## src/rtl/spart_rx_pkg.sv

```systemverilog
// Shared constants, FSM state type and receive-status payload for the SPART receiver.
package spart_rx_pkg;

  localparam int unsigned DATA_BITS  = 8;
  localparam int unsigned OVERSAMPLE = 16;
  localparam int unsigned TICK_W     = $clog2(OVERSAMPLE);
  localparam int unsigned BIT_W      = $clog2(DATA_BITS);

  // Mid start bit and end of a full bit period, counted in oversample ticks
  localparam logic [TICK_W-1:0] MID_TICK = TICK_W'(OVERSAMPLE / 2 - 1);
  localparam logic [TICK_W-1:0] END_TICK = TICK_W'(OVERSAMPLE - 1);
  localparam logic [BIT_W-1:0]  LAST_BIT = BIT_W'(DATA_BITS - 1);

  typedef enum logic [1:0] {
    IDLE  = 2'd0,
    START = 2'd1,
    DATA  = 2'd2,
    STOP  = 2'd3
  } rx_state_e;

  typedef struct packed {
    logic [DATA_BITS-1:0] data;
    logic                 rda;
    logic                 frame_err;
    logic                 overrun;
  } rx_status_t;

endpackage

```

## src/rtl/spart_rx_if.sv

```systemverilog
// Serial-line, baud-enable and processor-side read signals of the SPART receiver.
interface spart_rx_if;
  import spart_rx_pkg::*;

  logic                 baud_r_enable;
  logic                 rxd;
  logic                 rd_en;
  logic [DATA_BITS-1:0] rx_data;
  logic                 rda;
  logic                 frame_err;
  logic                 overrun;

  modport master (
    output baud_r_enable, rxd, rd_en,
    input  rx_data, rda, frame_err, overrun
  );

  modport slave (
    input  baud_r_enable, rxd, rd_en,
    output rx_data, rda, frame_err, overrun
  );

endinterface

```

## src/rtl/spart_rx_sync2.sv

```systemverilog
// Two-flop synchronizer for an asynchronous single-bit input, with selectable reset value.
module spart_rx_sync2 #(
  parameter logic RESET_VAL = 1'b1
) (
  input  logic clk,
  input  logic rst,
  input  logic d,
  output logic q
);

  logic meta;

  always_ff @(posedge clk or negedge rst) begin
    if (!rst) begin
      meta <= RESET_VAL;
      q    <= RESET_VAL;
    end else begin
      meta <= d;
      q    <= meta;
    end
  end

endmodule

```

## src/rtl/spart_rx.sv

```systemverilog
// SPART receiver: recovers 8N1 frames from rxd on a 16x oversample enable and
// holds the last byte with rda / frame_err / overrun status for the processor.
module spart_rx
  import spart_rx_pkg::*;
(
  input  logic       clk,
  input  logic       rst,
  spart_rx_if.slave  bus
);

  logic                 rxd_s;
  rx_state_e            state_q, state_d;
  logic [TICK_W-1:0]    tick_q, tick_d;
  logic [BIT_W-1:0]     bit_q, bit_d;
  logic [DATA_BITS-1:0] shift_q, shift_d;
  logic                 armed_q, armed_d;
  rx_status_t           stat_q, stat_d;

  // Idle-high line, so the synchronizer resets to 1 to avoid a phantom start edge
  spart_rx_sync2 #(.RESET_VAL(1'b1)) u_sync (
    .clk (clk),
    .rst (rst),
    .d   (bus.rxd),
    .q   (rxd_s)
  );

  always_ff @(posedge clk or negedge rst) begin
    if (!rst) begin
      state_q <= IDLE;
      tick_q  <= '0;
      bit_q   <= '0;
      shift_q <= '0;
      armed_q <= 1'b1;
      stat_q  <= '0;
    end else begin
      state_q <= state_d;
      tick_q  <= tick_d;
      bit_q   <= bit_d;
      shift_q <= shift_d;
      armed_q <= armed_d;
      stat_q  <= stat_d;
    end
  end

  always_comb begin
    state_d = state_q;
    tick_d  = tick_q;
    bit_d   = bit_q;
    shift_d = shift_q;
    armed_d = armed_q;
    stat_d  = stat_q;

    // Processor read; a completing good frame below overrides this in the same cycle
    if (bus.rd_en && stat_q.rda) begin
      stat_d.rda     = 1'b0;
      stat_d.overrun = 1'b0;
    end

    if (bus.baud_r_enable) begin
      case (state_q)
        IDLE: begin
          if (rxd_s) begin
            armed_d = 1'b1;
          end
          if (armed_q && !rxd_s) begin
            state_d = START;
            tick_d  = '0;
          end
        end
        START: begin
          if (tick_q == MID_TICK) begin
            tick_d = '0;
            bit_d  = '0;
            state_d = rxd_s ? IDLE : DATA;
          end else begin
            tick_d = tick_q + TICK_W'(1);
          end
        end
        DATA: begin
          if (tick_q == END_TICK) begin
            shift_d = {rxd_s, shift_q[DATA_BITS-1:1]};
            tick_d  = '0;
            bit_d   = bit_q + BIT_W'(1);
            if (bit_q == LAST_BIT) begin
              state_d = STOP;
            end
          end else begin
            tick_d = tick_q + TICK_W'(1);
          end
        end
        STOP: begin
          if (tick_q == END_TICK) begin
            state_d = IDLE;
            tick_d  = '0;
            if (rxd_s) begin
              stat_d.data      = shift_q;
              stat_d.rda       = 1'b1;
              stat_d.frame_err = 1'b0;
              stat_d.overrun   = bus.rd_en ? 1'b0 : (stat_q.overrun | stat_q.rda);
            end else begin
              // Break or framing error: wait for the line to go high before re-arming
              stat_d.frame_err = 1'b1;
              armed_d          = 1'b0;
            end
          end else begin
            tick_d = tick_q + TICK_W'(1);
          end
        end
        default: state_d = IDLE;
      endcase
    end
  end

  assign bus.rx_data   = stat_q.data;
  assign bus.rda       = stat_q.rda;
  assign bus.frame_err = stat_q.frame_err;
  assign bus.overrun   = stat_q.overrun;

endmodule

```

## src/flat_wrapper.sv

```systemverilog
// flat-port wrapper written by rule: the top's interface ports become plain ports
module spart_rx_flat import spart_rx_pkg::*;
  (clk, rst, bus_baud_r_enable, bus_rxd, bus_rd_en, bus_rx_data, bus_rda, bus_frame_err, bus_overrun);
  spart_rx_if bus_i ();
  input  logic clk;
  input  logic rst;
  input wire logic [$bits(bus_i.baud_r_enable)-1:0] bus_baud_r_enable;
  input wire logic [$bits(bus_i.rxd)-1:0] bus_rxd;
  input wire logic [$bits(bus_i.rd_en)-1:0] bus_rd_en;
  output wire logic [$bits(bus_i.rx_data)-1:0] bus_rx_data;
  output wire logic [$bits(bus_i.rda)-1:0] bus_rda;
  output wire logic [$bits(bus_i.frame_err)-1:0] bus_frame_err;
  output wire logic [$bits(bus_i.overrun)-1:0] bus_overrun;
  assign bus_i.baud_r_enable = bus_baud_r_enable;
  assign bus_i.rxd = bus_rxd;
  assign bus_i.rd_en = bus_rd_en;
  assign bus_rx_data = bus_i.rx_data;
  assign bus_rda = bus_i.rda;
  assign bus_frame_err = bus_i.frame_err;
  assign bus_overrun = bus_i.overrun;
  spart_rx u_core (.clk(clk), .rst(rst), .bus(bus_i));
endmodule
```

## config.mk

```make
export PLATFORM = asap7
export DESIGN_NAME = spart_rx_flat
export DESIGN_NICKNAME = d
export VERILOG_FILES = /design/src/rtl/spart_rx_pkg.sv /design/src/rtl/spart_rx_if.sv /design/src/rtl/spart_rx_sync2.sv /design/src/rtl/spart_rx.sv /design/src/flat_wrapper.sv
export SDC_FILE = /design/constraint.sdc
export NUM_CORES = 1
export LEC_CHECK = 0
export BUFFER_PORTS_ARGS = -buffer_cell BUFx2_ASAP7_75t_R
export CAP_MARGIN = 20
export CORE_AREA = 1.2 1.2 7.7 7.9
export CORNER = BC
export CTS_BUF_LIST = BUFx2_ASAP7_75t_R
export CTS_CLUSTER_DIAMETER = 20
export DETAILED_ROUTE_END_ITERATION = 10
export DIE_AREA = 0 0 8.9 9.1
export PLACE_DENSITY = 0.72
export SLEW_MARGIN = 10
export SYNTH_ARGS = -nofsm -noshare
export SYNTH_HDL_FRONTEND = slang
export SYNTH_HIERARCHICAL = 1
export SYNTH_MINIMUM_KEEP_SIZE = 0
export SYNTH_SLANG_ARGS = --single-unit
```

## constraint.sdc

```tcl
# times in ps, capacitances in fF
create_clock -name clk -period 250 [get_ports clk]
set_input_delay 25 -clock clk [delete_from_list [all_inputs] [get_ports clk]]
set_output_delay 25 -clock clk [all_outputs]
set_load 1 [all_outputs]
```

* Yosys cells after proc, flatten, opt, wreduce, memory -nomap -nowiden
Index checks and enable logic that the tools add are counted.
** Cells by class
- $add $sub $neg :: 2
- Eq/ne operators :: 13
- Multiplexer cells :: 27
- Bitwise logic cells :: 1
- Reductions and logical operators :: 14
** Operator list (count)
- $mux 3 :: 5
- $mux 2 :: 6
- $mux 4 :: 3
- $pmux 4 s3 :: 1
- $ne 2x1->1 const B :: 5
- $mux 1 :: 9
- $pmux 2 s4 :: 1
- $reduce_and 4->1 :: 2
- $pmux 3 s2 :: 1
- $reduce_and 3->1 :: 2
- $reduce_and 6->1 :: 1
- $reduce_and 5->1 :: 1
- $add 4x1->4 const B :: 1
- $eq 2x2->1 const B :: 2
- $eq 4x3->1 const B :: 1
- $eq 4x4->1 const B :: 1
- $ne 2x2->1 const B :: 2
- $reduce_bool 2->1 :: 2
- $add 3x1->3 const B :: 1
- $eq 3x3->1 const B :: 1
- $eq 2x1->1 const B :: 1
- $logic_and 1x1->1 :: 2
- $logic_not 2->1 :: 1
- $pmux 1 s2 :: 1
- 4 further kinds :: 4
** Storage, ports and cells
- Bits in registers :: 31
- Output and inout bits :: 11

* Longest topological paths before layout
Gate-level depths: netlist (run 1).
- Depth after elaboration :: 6
- Depth in mapped cells :: 6
- Mapped depth without buffers :: 5

* Modules after synthesis
Netlist (run 1), hierarchy kept.
** By module, submodules not included
- spart_rx :: instances 1, cells an instance 144, area each 21.418 µm², sequential area each 10.993 µm²
- spart_rx_sync2 :: instances 1, cells an instance 5, area each 0.948 µm², sequential area each 0.758 µm²

* Worst setup path before layout (run 1)
Ideal clock, no wire load.
- Path type :: reg-to-reg
- Start point :: reg u_core.tick_q[0]
- End point :: reg u_core.shift_q[7]
- Library setup time :: 14.7 ps
- Arrival time :: 179.5 ps
- Setup slack :: 55.8 ps
- Stages on the path, launching flop included :: 7
- Period minus slack after synthesis :: 194.2 ps
- Cell sequence :: DFFASRHQNx1 OR4x2 OR3x2 OR2x2 BUFx6f NAND2x1 OA21x2
** Between the ends
- Cells in the longest elaborated chain, start to end :: 2
** RTL lines
- from (decl) :: RTL line spart_rx.sv:13 : logic [TICK_W-1:0] tick_q, tick_d;
- from (signal assigned) :: RTL line spart_rx.sv:37 : tick_q <= tick_d;
- $eq 4x4->1 :: RTL line spart_rx.sv:80 : if (tick_q == END_TICK) begin
- $reduce_and 3->1 (no line)
- to (signal assigned) :: RTL line spart_rx.sv:39 : shift_q <= shift_d;
- to (decl) :: RTL line spart_rx.sv:15 : logic [DATA_BITS-1:0] shift_q, shift_d;
Every way passes these cells.
A chain may end at the register's enable or synchronous reset.

* Final worst setup path (run 1)
- Start point :: reg u_core.tick_q[0]
- End point :: reg u_core.shift_q[5]
The elaborated chain is that of the path after synthesis.

==> results of run 1 <==
[cell usage after synthesis (2+ instances only)]
master / instances
DFFASRHQNx1: 31
INVx1: 23
AOI21x1: 16
AND3x1: 15
AND2x2: 10
AO21x1: 7
OA21x2: 5
BUFx2: 4
OR2x2: 4
NOR2x1: 3
OA211x2: 3
OR4x2: 3
AO221x1: 2
AO22x1: 2
BUFx6f: 2
INVx3: 2
NAND2x1: 2
OR3x1: 2
TIEHIx1: 2
[layer usage]
layer  track usage (%)  wire length, µm  part of all wire (%)
M7                   0                0                     0
M6                   0                0                     0
M5                1.64                5                   1.4
M4                2.50               23                   6.4
M3                12.9              189                    53
M2                12.6              141                    39
[power groups by stage]
stage	Sequential [W]	Combinational, W	Clock, W
2_1_floorplan	0.000237	0.000161	0
3_3_place_gp	0.000256	0.000151	0
3_5_place_dp	0.000257	0.000154	0
4_1_cts	0.000252	0.000156	0.0000936
5_1_grt	0.000256	0.000164	0.0000991
6_report	0.000253	0.000156	0.0000914
[cell type report]
| class | count | area share, % |
|---|---|---|
| Clock buffer | 5 | 1.39 |
| Clock inverter | 2 | 0.444 |
| Inverter | 25 | 4.39 |
| Multi-Input combinational cell | 85 | 33.5 |
| Sequential cell | 31 | 44.8 |
| Tap cell | 48 | 5.33 |
| Tie cell | 31 | 5.16 |
| Timing Repair Buffer | 18 | 5.05 |
[metrics by stage]
stage | cells | power, W | hold WS, ps | util, %
floorplan | 178 | 0.000398 | -0.792 | -
global placement | 236 | 0.000408 | 26.5 | 61.6
detailed placement | 236 | 0.000411 | 26.6 | 61.6
CTS | 245 | 0.000501 | 2.92 | 63.1
global route | 245 | 0.000520 | 1.35 | 63.1
finish | 245 | 0.000500 | 1.97 | 63.1
[cell families (layout without fill, tap and decap cells)]
logic type / after synthesis / in the layout
flops: 31 / 31
compound gates: 38 / 38
simple gates: 47 / 47
other cells: 2 / 31
buf+inv: 31 / 50
[timing repair]
item	CTS	global route
hold endpoints to repair	1	0
hold buffers	2	0
setup endpoints to repair	0	0
[state kept, by name, summed over array words and instances (netlist names)]
name and cells:
u_core/bus.rx_data 8, u_core/shift_q 8, u_core/tick_q 4, u_core/bit_q 3
u_core/state_q 2, u_core/armed_q 1, u_core/bus.frame_err 1, u_core/bus.overrun 1
u_core/bus.rda 1, u_core/u_sync/meta 1, u_core/u_sync/q 1
[worst register-to-register path, stage by stage, from the launching register on]
cell	delay (ps)
DFFASRHQNx1	58
OR4x2	44
OR3x2	32
OR2x2	29
AND2x2	21
AOI21x1	9
[final timing paths]
kind / startpoint / to / slack (ps) / depth (start not counted)
worst max-delay path: u_core/tick_q[0]$_DFFE_PN0P_ / u_core/shift_q[5]$_DFFE_PN0P_ / 45 / 5
worst min-delay path: rst / u_core/tick_q[2]$_DFFE_PN0P_ / 2 / 1
worst max register to register: u_core/tick_q[0]$_DFFE_PN0P_ / u_core/shift_q[5]$_DFFE_PN0P_ / 45 / 5
worst min register to register: u_core/u_sync/meta$_DFF_PN1_ / u_core/u_sync/q$_DFF_PN1_ / 35 / 1
max in group asynchronous: rst / u_core/u_sync/q$_DFF_PN1_ / 196 / 1
min in group clk: bus_baud_r_enable / u_core/tick_q[3]$_DFFE_PN0P_ / 6 / 2
==> qor.txt, run 1 <==
Relative slew slack: 66.4%
Vias in the first global route: 1,386
Tmin final: 205 ps
Number of buffers created by CTS: 5
Total negative setup slack: 0 ps
Status: finished, final reports clean
Seq cells post-synth: 31
Most frequent cells in the layout: 31 x DFFASRHQNx1, 31 x TIEHIx1, 23 x INVx1, 22 x BUFx2, 16 x AOI21x1
Clock-pin slew on the worst setup and hold paths: 21 ps
Setup slack after layout: 44.9 ps
Static Leak: 13.6 nW
Clock Sinks: 31
Vias per cell: 5.95
Adder-cell share of the synthesized area: 0%
Buf/Inv on CP: 0
Max clock buf depth: 2
Remaining Overflow, GRT: 0
Tot GR Track Use: 6.11%
Die Span Y: 9.10 µm
Slew @ Worst Pin: 107 ps
Clock latency at the later pin of the worst-skew pair: 36 ps
Crit path largest cell delay: 58 ps
Clock power share: 18.3%
XOR/XNOR share of the synthesized area: 0%
Worst-path maximum fanout: 10
Int Power: 0.000316 W
H-tree depth: 2
RSZ-0062 raised after global routing: false
Syn Inst Count: 149
Main synth FF type: DFFASRHQNx1
Gpl congestion: 0.510
Post-route ant nets: 0
Seq pwr share: 50.5%
Pin count of the biggest net entering global routing: 32
DRC violations left: 0
Crit path DAT: 228 ps
Max-cap violations: 0
Clk_skew: 2.61 ps
Power density cells: 19,100 nW/µm²
Crit. End Element: register
Synth top area share: 52.5%
Post-synthesis simple-gate area fraction: 20.2%
Num rows: 24
Crit-path leading delay family: simple AND/OR/NAND/NOR gates
Compound-Gate Fraction of Synth Area: 19.1%
Combinational group share of total power: 31.2%
Fill count: 224
Register area: 11.8 µm²
Share of cells above drive strength 1: 28.9%
Ys async rst share: 100%
Netlist cell types: 30
Routed wire per std cell: 1.47 µm
PostCTS Resize Cnt: 0
Max Fclk: 4.88 GHz
Ys Warns: 34
Final period util: 82.0%
Port Buf Inserts: 15
Vias post-DR: 1,458
Sw power: 0.000185 W
Main combinational cell family by area after synthesis: simple AND/OR/NAND/NOR gates
Final slew viol count: 0
Syn Area/Cell: 0.150 µm²
Critical Path Start Type: register
Fin area: 26.3 µm²
CTS tree: done
Initial Util: 53.7%
Worst path cell trace: OR4x2, OR3x2, OR2x2, AND2x2, AOI21x1
CP max stage cell: DFFASRHQNx1
DIE WIDTH: 8.90 µm
IO Pins: 16
Post-DP Area: 25.6 µm²
First-pass GRT wire length: 617 µm
Antenna Cells: 0
Die footprint: 81.0 µm²
Synth area leaders: DFFASRHQNx1 53%, AOI21x1 8.3%, AND3x1 5.9%
Final setup fails: 0
Initial DRC count: 34
Area growth, synth to finish: 17.4%
Area of the multi-input gates: 8.79 µm²
Maximum VDD drop: 3.31 mV
Setup bufs post-CTS: 0
Critical path class: reg -> reg
Dominant cell type by area after synthesis: DFFASRHQNx1
NumNets Final: 202
TritonRoute pass-1 iters: 3
Worst Hold Class: in -> async
Clock root cell: BUFx2
Final HPWL DP: 266 µm
Required time of the critical path: 273 ps
Switching part of the total: 36.9%
Fin. Hold Viols: 0
Synthesized area: 22.4 µm²
Post-synthesis sequential area ratio: 52.5%
Worst slack, placed: 50.4 ps
WL final: 359 µm
Core footprint: 41.6 µm²
Note: power is estimated with default switching activity, not from simulation.
==> inputs of run 2 (changes only) <==
- clock period: 250 -> 210 ps (I/O delays scaled with it)
==> run 2 against run 1 <==
Wire length rose by 5.0%. Sequential share of layout area fell by 0.85 points. Die area did not move. Cell area rose by 1.9%. Core utilization rose by 1.2 points. Clock-buffer cell count rose by 2. Fmax rose by 1.7%. Final cell count rose by 2.4%. Global-route usage rose by 0.12 points. Sequential power rose by 15%. Combinational power rose by 35%. Critical endpoint unchanged. Critical path type unchanged.
==> qor.txt, run 2 (synthesis results as in run 1) <==
Clock root cell: BUFx2
Initial Util: 53.7%
Die Span Y: 9.10 µm
Pin count of the biggest net entering global routing: 32
Vias in the first global route: 1,451
Remaining Overflow, GRT: 0
Critical Path Start Type: register
Total power: 0.000621 W
Final HPWL DP: 283 µm
Post-route ant nets: 0
Total negative setup slack: 0 ps
Vias post-DR: 1,524
DRC violations left: 0
Max clock buf depth: 2
Tot GR Track Use: 6.23%
Worst-path maximum fanout: 10
Number of buffers created by CTS: 5
Share of cells above drive strength 1: 31.0%
TritonRoute pass-1 iters: 5
PostCTS Resize Cnt: 0
Port Buf Inserts: 15
Antenna Cells: 0
RSZ-0062 raised after global routing: false
Slew @ Worst Pin: 106 ps
Vias per cell: 6.07
Critical path class: reg -> reg
Final slew viol count: 0
Final setup fails: 0
Crit. End Element: register
Clock latency at the later pin of the worst-skew pair: 36 ps
Gpl congestion: 0.510
Most frequent cells in the layout: 31 x DFFASRHQNx1, 31 x TIEHIx1, 25 x BUFx2, 23 x INVx1, 16 x AOI21x1
Crit path largest cell delay: 56 ps
Worst path cell trace: OR4x2, OR3x2, OR2x2, AND2x2, AOI21x1
Required time of the critical path: 233 ps
First-pass GRT wire length: 626 µm
Fin. Hold Viols: 0
Status: finished, final reports clean
CP max stage cell: DFFASRHQNx1
Routed wire per std cell: 1.50 µm
Clock Sinks: 31
Worst Hold Class: in -> reg
Power density cells: 23,200 nW/µm²
CTS tree: done
Crit path DAT: 225 ps
Tmin final: 202 ps
Die footprint: 81.0 µm²
Clk_skew: 2.84 ps
Relative slew slack: 67.0%
Max-cap violations: 0
Core footprint: 41.6 µm²
Area growth, synth to finish: 19.7%
IO Pins: 16
Clock-pin slew on the worst setup and hold paths: 22 ps
DIE WIDTH: 8.90 µm
Max Fclk: 4.96 GHz
Initial DRC count: 27
WL final: 377 µm
Maximum VDD drop: 4.49 mV
Static Leak: 14.0 nW
Final period util: 96.1%
Num rows: 24
NumNets Final: 207
H-tree depth: 2
==> run 2: layer usage <==
layer | up-vias | global-route usage (%) | routed length [µm]
M7 | - | 0 | 0
M6 | 0 | 0 | 0
M5 | 0 | 2.08 | 12
M4 | 16 | 2.30 | 30
M3 | 81 | 13.1 | 194
M2 | 855 | 12.8 | 140
M1 | 572 | - | -
==> run 2: power by group <==
| part | leakage (nW) | switching, W | internal, W |
|---|---|---|---|
| clock network | 0.337 | 0.0000733 | 0.0000456 |
| registers | 3.75 | 0.0000470 | 0.000244 |
| logic | 9.88 | 0.000105 | 0.000106 |
| total | 14.0 | 0.000225 | 0.000396 |
==> run 2: through the flow <==
step | hold WS (ps) | worst slack [ps] | instances | area [µm²] | utilization (%)
6_report | 2.54 | 8.26 | 251 | 26.8 | 64.3
5_1_grt | 0.770 | 4.41 | 251 | 26.8 | 64.3
4_1_cts | 1.41 | 9.70 | 251 | 26.8 | 64.3
3_5_place_dp | 22.2 | 12.8 | 240 | 26.0 | 62.4
3_3_place_gp | 22.3 | 16.1 | 240 | 26.0 | 62.4
2_1_floorplan | -4.79 | 15.8 | 178 | 23.6 | -
==> run 2: path summary, 6_finish.rpt <==
kind | start | end | slack (ps) | cells after the start
setup reg to reg | u_core/tick_q[1]$_DFFE_PN0P_ | u_core/shift_q[5]$_DFFE_PN0P_ | 8 | 5
max in group asynchronous | rst | u_core/u_sync/q$_DFF_PN1_ | 151 | 2
min in group asynchronous | rst | u_core/tick_q[2]$_DFFE_PN0P_ | 8 | 2
setup / recovery | u_core/tick_q[1]$_DFFE_PN0P_ | u_core/shift_q[5]$_DFFE_PN0P_ | 8 | 5
hold / removal | bus_baud_r_enable | u_core/tick_q[3]$_DFFE_PN0P_ | 3 | 2
hold reg to reg | u_core/u_sync/meta$_DFF_PN1_ | u_core/u_sync/q$_DFF_PN1_ | 35 | 1
==> run 2: final cells by class <==
type	instances	area [µm²]
Fill cell	234	14.9
Sequential cell	31	11.8
Multi-Input combinational cell	85	8.79
Timing Repair Buffer	23	1.75
Tap cell	48	1.40
Tie cell	31	1.36
Inverter	25	1.15
Clock buffer	7	0.510
Clock inverter	1	0.0583
==> run 2: timing repair <==
item	in CTS	in global routing
hold endpoints to repair	8	0
setup buffers	0	0
hold buffers	3	0
==> run 2: worst max-delay path: cells and delay by family, from the launching register on <==
kind | cells | cell delay, ps
flops | 1 | 56
compound gates | 1 | 9
simple gates | 4 | 122
==> inputs of run 3 (changes only) <==
- ABC_AREA: not set -> 1
- CORE_AREA: 1.2 1.2 7.7 7.9 -> 1.2 1.2 8 8.2
- DIE_AREA: 0 0 8.9 9.1 -> 0 0 9.2 9.4
- PLACE_DENSITY: 0.72 -> 0.71
==> run 3 against run 2 <==
Cell area increased by 6.2%. Clock power is 10% lower. Worst setup slack gained 11 ps. Combinational power up 23%. Total power decreased by 1.6%. Highest routed layer unchanged. Wire length decreased by 5.8%. Largest power group is now combinational logic. Critical path depth increased by 1.
==> qor.txt, run 3 <==
Status: finished, final reports clean
Main synth FF type: DFFASRHQNx1
Fill count: 257
Worst Hold Class: in -> reg
Crit path DAT: 215 ps
Clk_skew: 3.09 ps
NumNets Final: 227
IO Pins: 16
Dominant cell type by area after synthesis: DFFASRHQNx1
Port Buf Inserts: 15
Max clock buf depth: 2
Max-cap violations: 0
Share of cells above drive strength 1: 22.5%
Fin area: 28.4 µm²
Clock Sinks: 31
Num rows: 25
Placed insts: 261
Antenna Cells: 0
Initial Util: 53.2%
Seq cells post-synth: 31
Initial DRC count: 25
Post-synthesis sequential area ratio: 48.5%
Core footprint: 45.6 µm²
Final period util: 91.1%
Critical Path Start Type: register
Power density cells: 21,500 nW/µm²
Synth area leaders: DFFASRHQNx1 49%, NAND2x1 6.9%, NOR2x1 6.1%
Final slew viol count: 0
Fin cells: 272
Number of buffers created by CTS: 5
Vias per cell: 5.56
Routed wire per std cell: 1.31 µm
DIE WIDTH: 9.20 µm
Slew @ Worst Pin: 103 ps
Min Hold Slack: 4.80 ps
Setup bufs post-CTS: 0
Netlist cell types: 24
First-pass GRT wire length: 645 µm
Synthesized area: 24.2 µm²
Remaining Overflow, GRT: 0
Final HPWL DP: 277 µm
Fin. Hold Viols: 0
DRC violations left: 0
Relative slew slack: 67.7%
Syn Inst Count: 168
Most frequent cells in the layout: 31 x DFFASRHQNx1, 31 x TIEHIx1, 29 x INVx1, 24 x BUFx2, 19 x NAND2x1
Ys async rst share: 100%
Util after Layout: 62.4%
R2R setup slack: 19 ps
Crit. End Element: register
Post-DP Area: 27.7 µm²
Worst-path maximum fanout: 11
Die Span Y: 9.40 µm
Max Fclk: 5.23 GHz
Tmin final: 191 ps
Top-count cell post-synth: DFFASRHQNx1
Vias post-DR: 1,512
RSZ-0062 raised after global routing: false
WL final: 355 µm
H-tree depth: 2
TritonRoute pass-1 iters: 2
Synth top area share: 48.5%
Post-route ant nets: 0
Syn Area/Cell: 0.144 µm²
Gpl congestion: 0.503
Total negative setup slack: 0 ps
Pin count of the biggest net entering global routing: 32
Commonest cells in the netlist: 31 x DFFASRHQNx1, 29 x INVx1, 19 x NAND2x1
Tot GR Track Use: 5.81%
Clock root cell: BUFx2
Ys Warns: 34
Final setup fails: 0
Area growth, synth to finish: 17.4%
Vias in the first global route: 1,488
Static Leak: 12.7 nW
Required time of the critical path: 234 ps
Clock-pin slew on the worst setup and hold paths: 20 ps
Maximum VDD drop: 4.60 mV
Die footprint: 86.5 µm²
Clock latency at the later pin of the worst-skew pair: 36 ps
PostCTS Resize Cnt: 0
Critical path class: reg -> reg
CTS tree: done
-- run 3: final cells by class --
class / instances / area (µm²) / share of cell area, %
tie: 31 / 1.36 / 4.77
clock buffer: 5 / 0.365 / 1.28
inverter: 34 / 1.63 / 5.74
clock inverter: 2 / 0.117 / 0.410
tap: 50 / 1.46 / 5.13
sequential: 31 / 11.8 / 41.3
timing repair buffer: 23 / 1.74 / 6.10
multi-input combinational: 96 / 10.0 / 35.2
-- run 3: cells by family after synthesis --
group	Yosys count	synth area share (%)
AO/OA/AOI/OAI	42	18.7
buffers and inverters	39	9.75
flip-flops	31	48.5
AND/OR/NAND/NOR	54	22.6
other	2	0.361
-- run 3: where the power goes --
part | internal (W) | switching, W
Combinational | 0.0000840 | 0.000175
Sequential | 0.000207 | 0.0000381
Clock | 0.0000351 | 0.0000719
Total | 0.000326 | 0.000285
-- run 3: worst max-delay path: stages (launching register included) --
cell	delay, ps
DFFASRHQNx1	56
NOR2x2	25
NAND2x2	21
INVx3	8
NAND2x2	22
BUFx3	26
AO21x2	18
-- run 3: worst paths after layout --
check                                              from                                end  depth (start not counted)
setup / recovery           u_core/tick_q[0]$_DFFE_PN0P_  u_core/bus.rx_data[6]$_DFFE_PN0P_                          6
hold / removal                                  bus_rxd       u_core/u_sync/meta$_DFF_PN1_                          3
setup reg to reg           u_core/tick_q[0]$_DFFE_PN0P_  u_core/bus.rx_data[6]$_DFFE_PN0P_                          6
hold reg to reg            u_core/u_sync/meta$_DFF_PN1_          u_core/u_sync/q$_DFF_PN1_                          1
max in group asynchronous                           rst       u_core/u_sync/meta$_DFF_PN1_                          2
min in group asynchronous                           rst  u_core/bus.rx_data[0]$_DFFE_PN0P_                          2
-- run 3: through the flow --
| step | power, W | setup slack (ps) |
|---|---|---|
| 6_report | 0.000611 | 18.8 |
| 2_1_floorplan | 0.000490 | 37.1 |
| 3_3_place_gp | 0.000503 | 25.5 |
| 3_5_place_dp | 0.000508 | 21.8 |
| 4_1_cts | 0.000615 | 18.4 |
| 5_1_grt | 0.000642 | 12.5 |
-- run 3: layer usage --
metal	wire, µm	GRT usage, %
M7	0	0
M6	0	0
M5	10	2.17
M4	18	2.13
M3	199	12.9
M2	127	10.9
-- run 3: what timing repair did --
item                                   4_1_cts  5_1_grt
setup endpoints to repair                    0        0
hold buffers                                 3        1
endpoints found under the hold margin        5        1
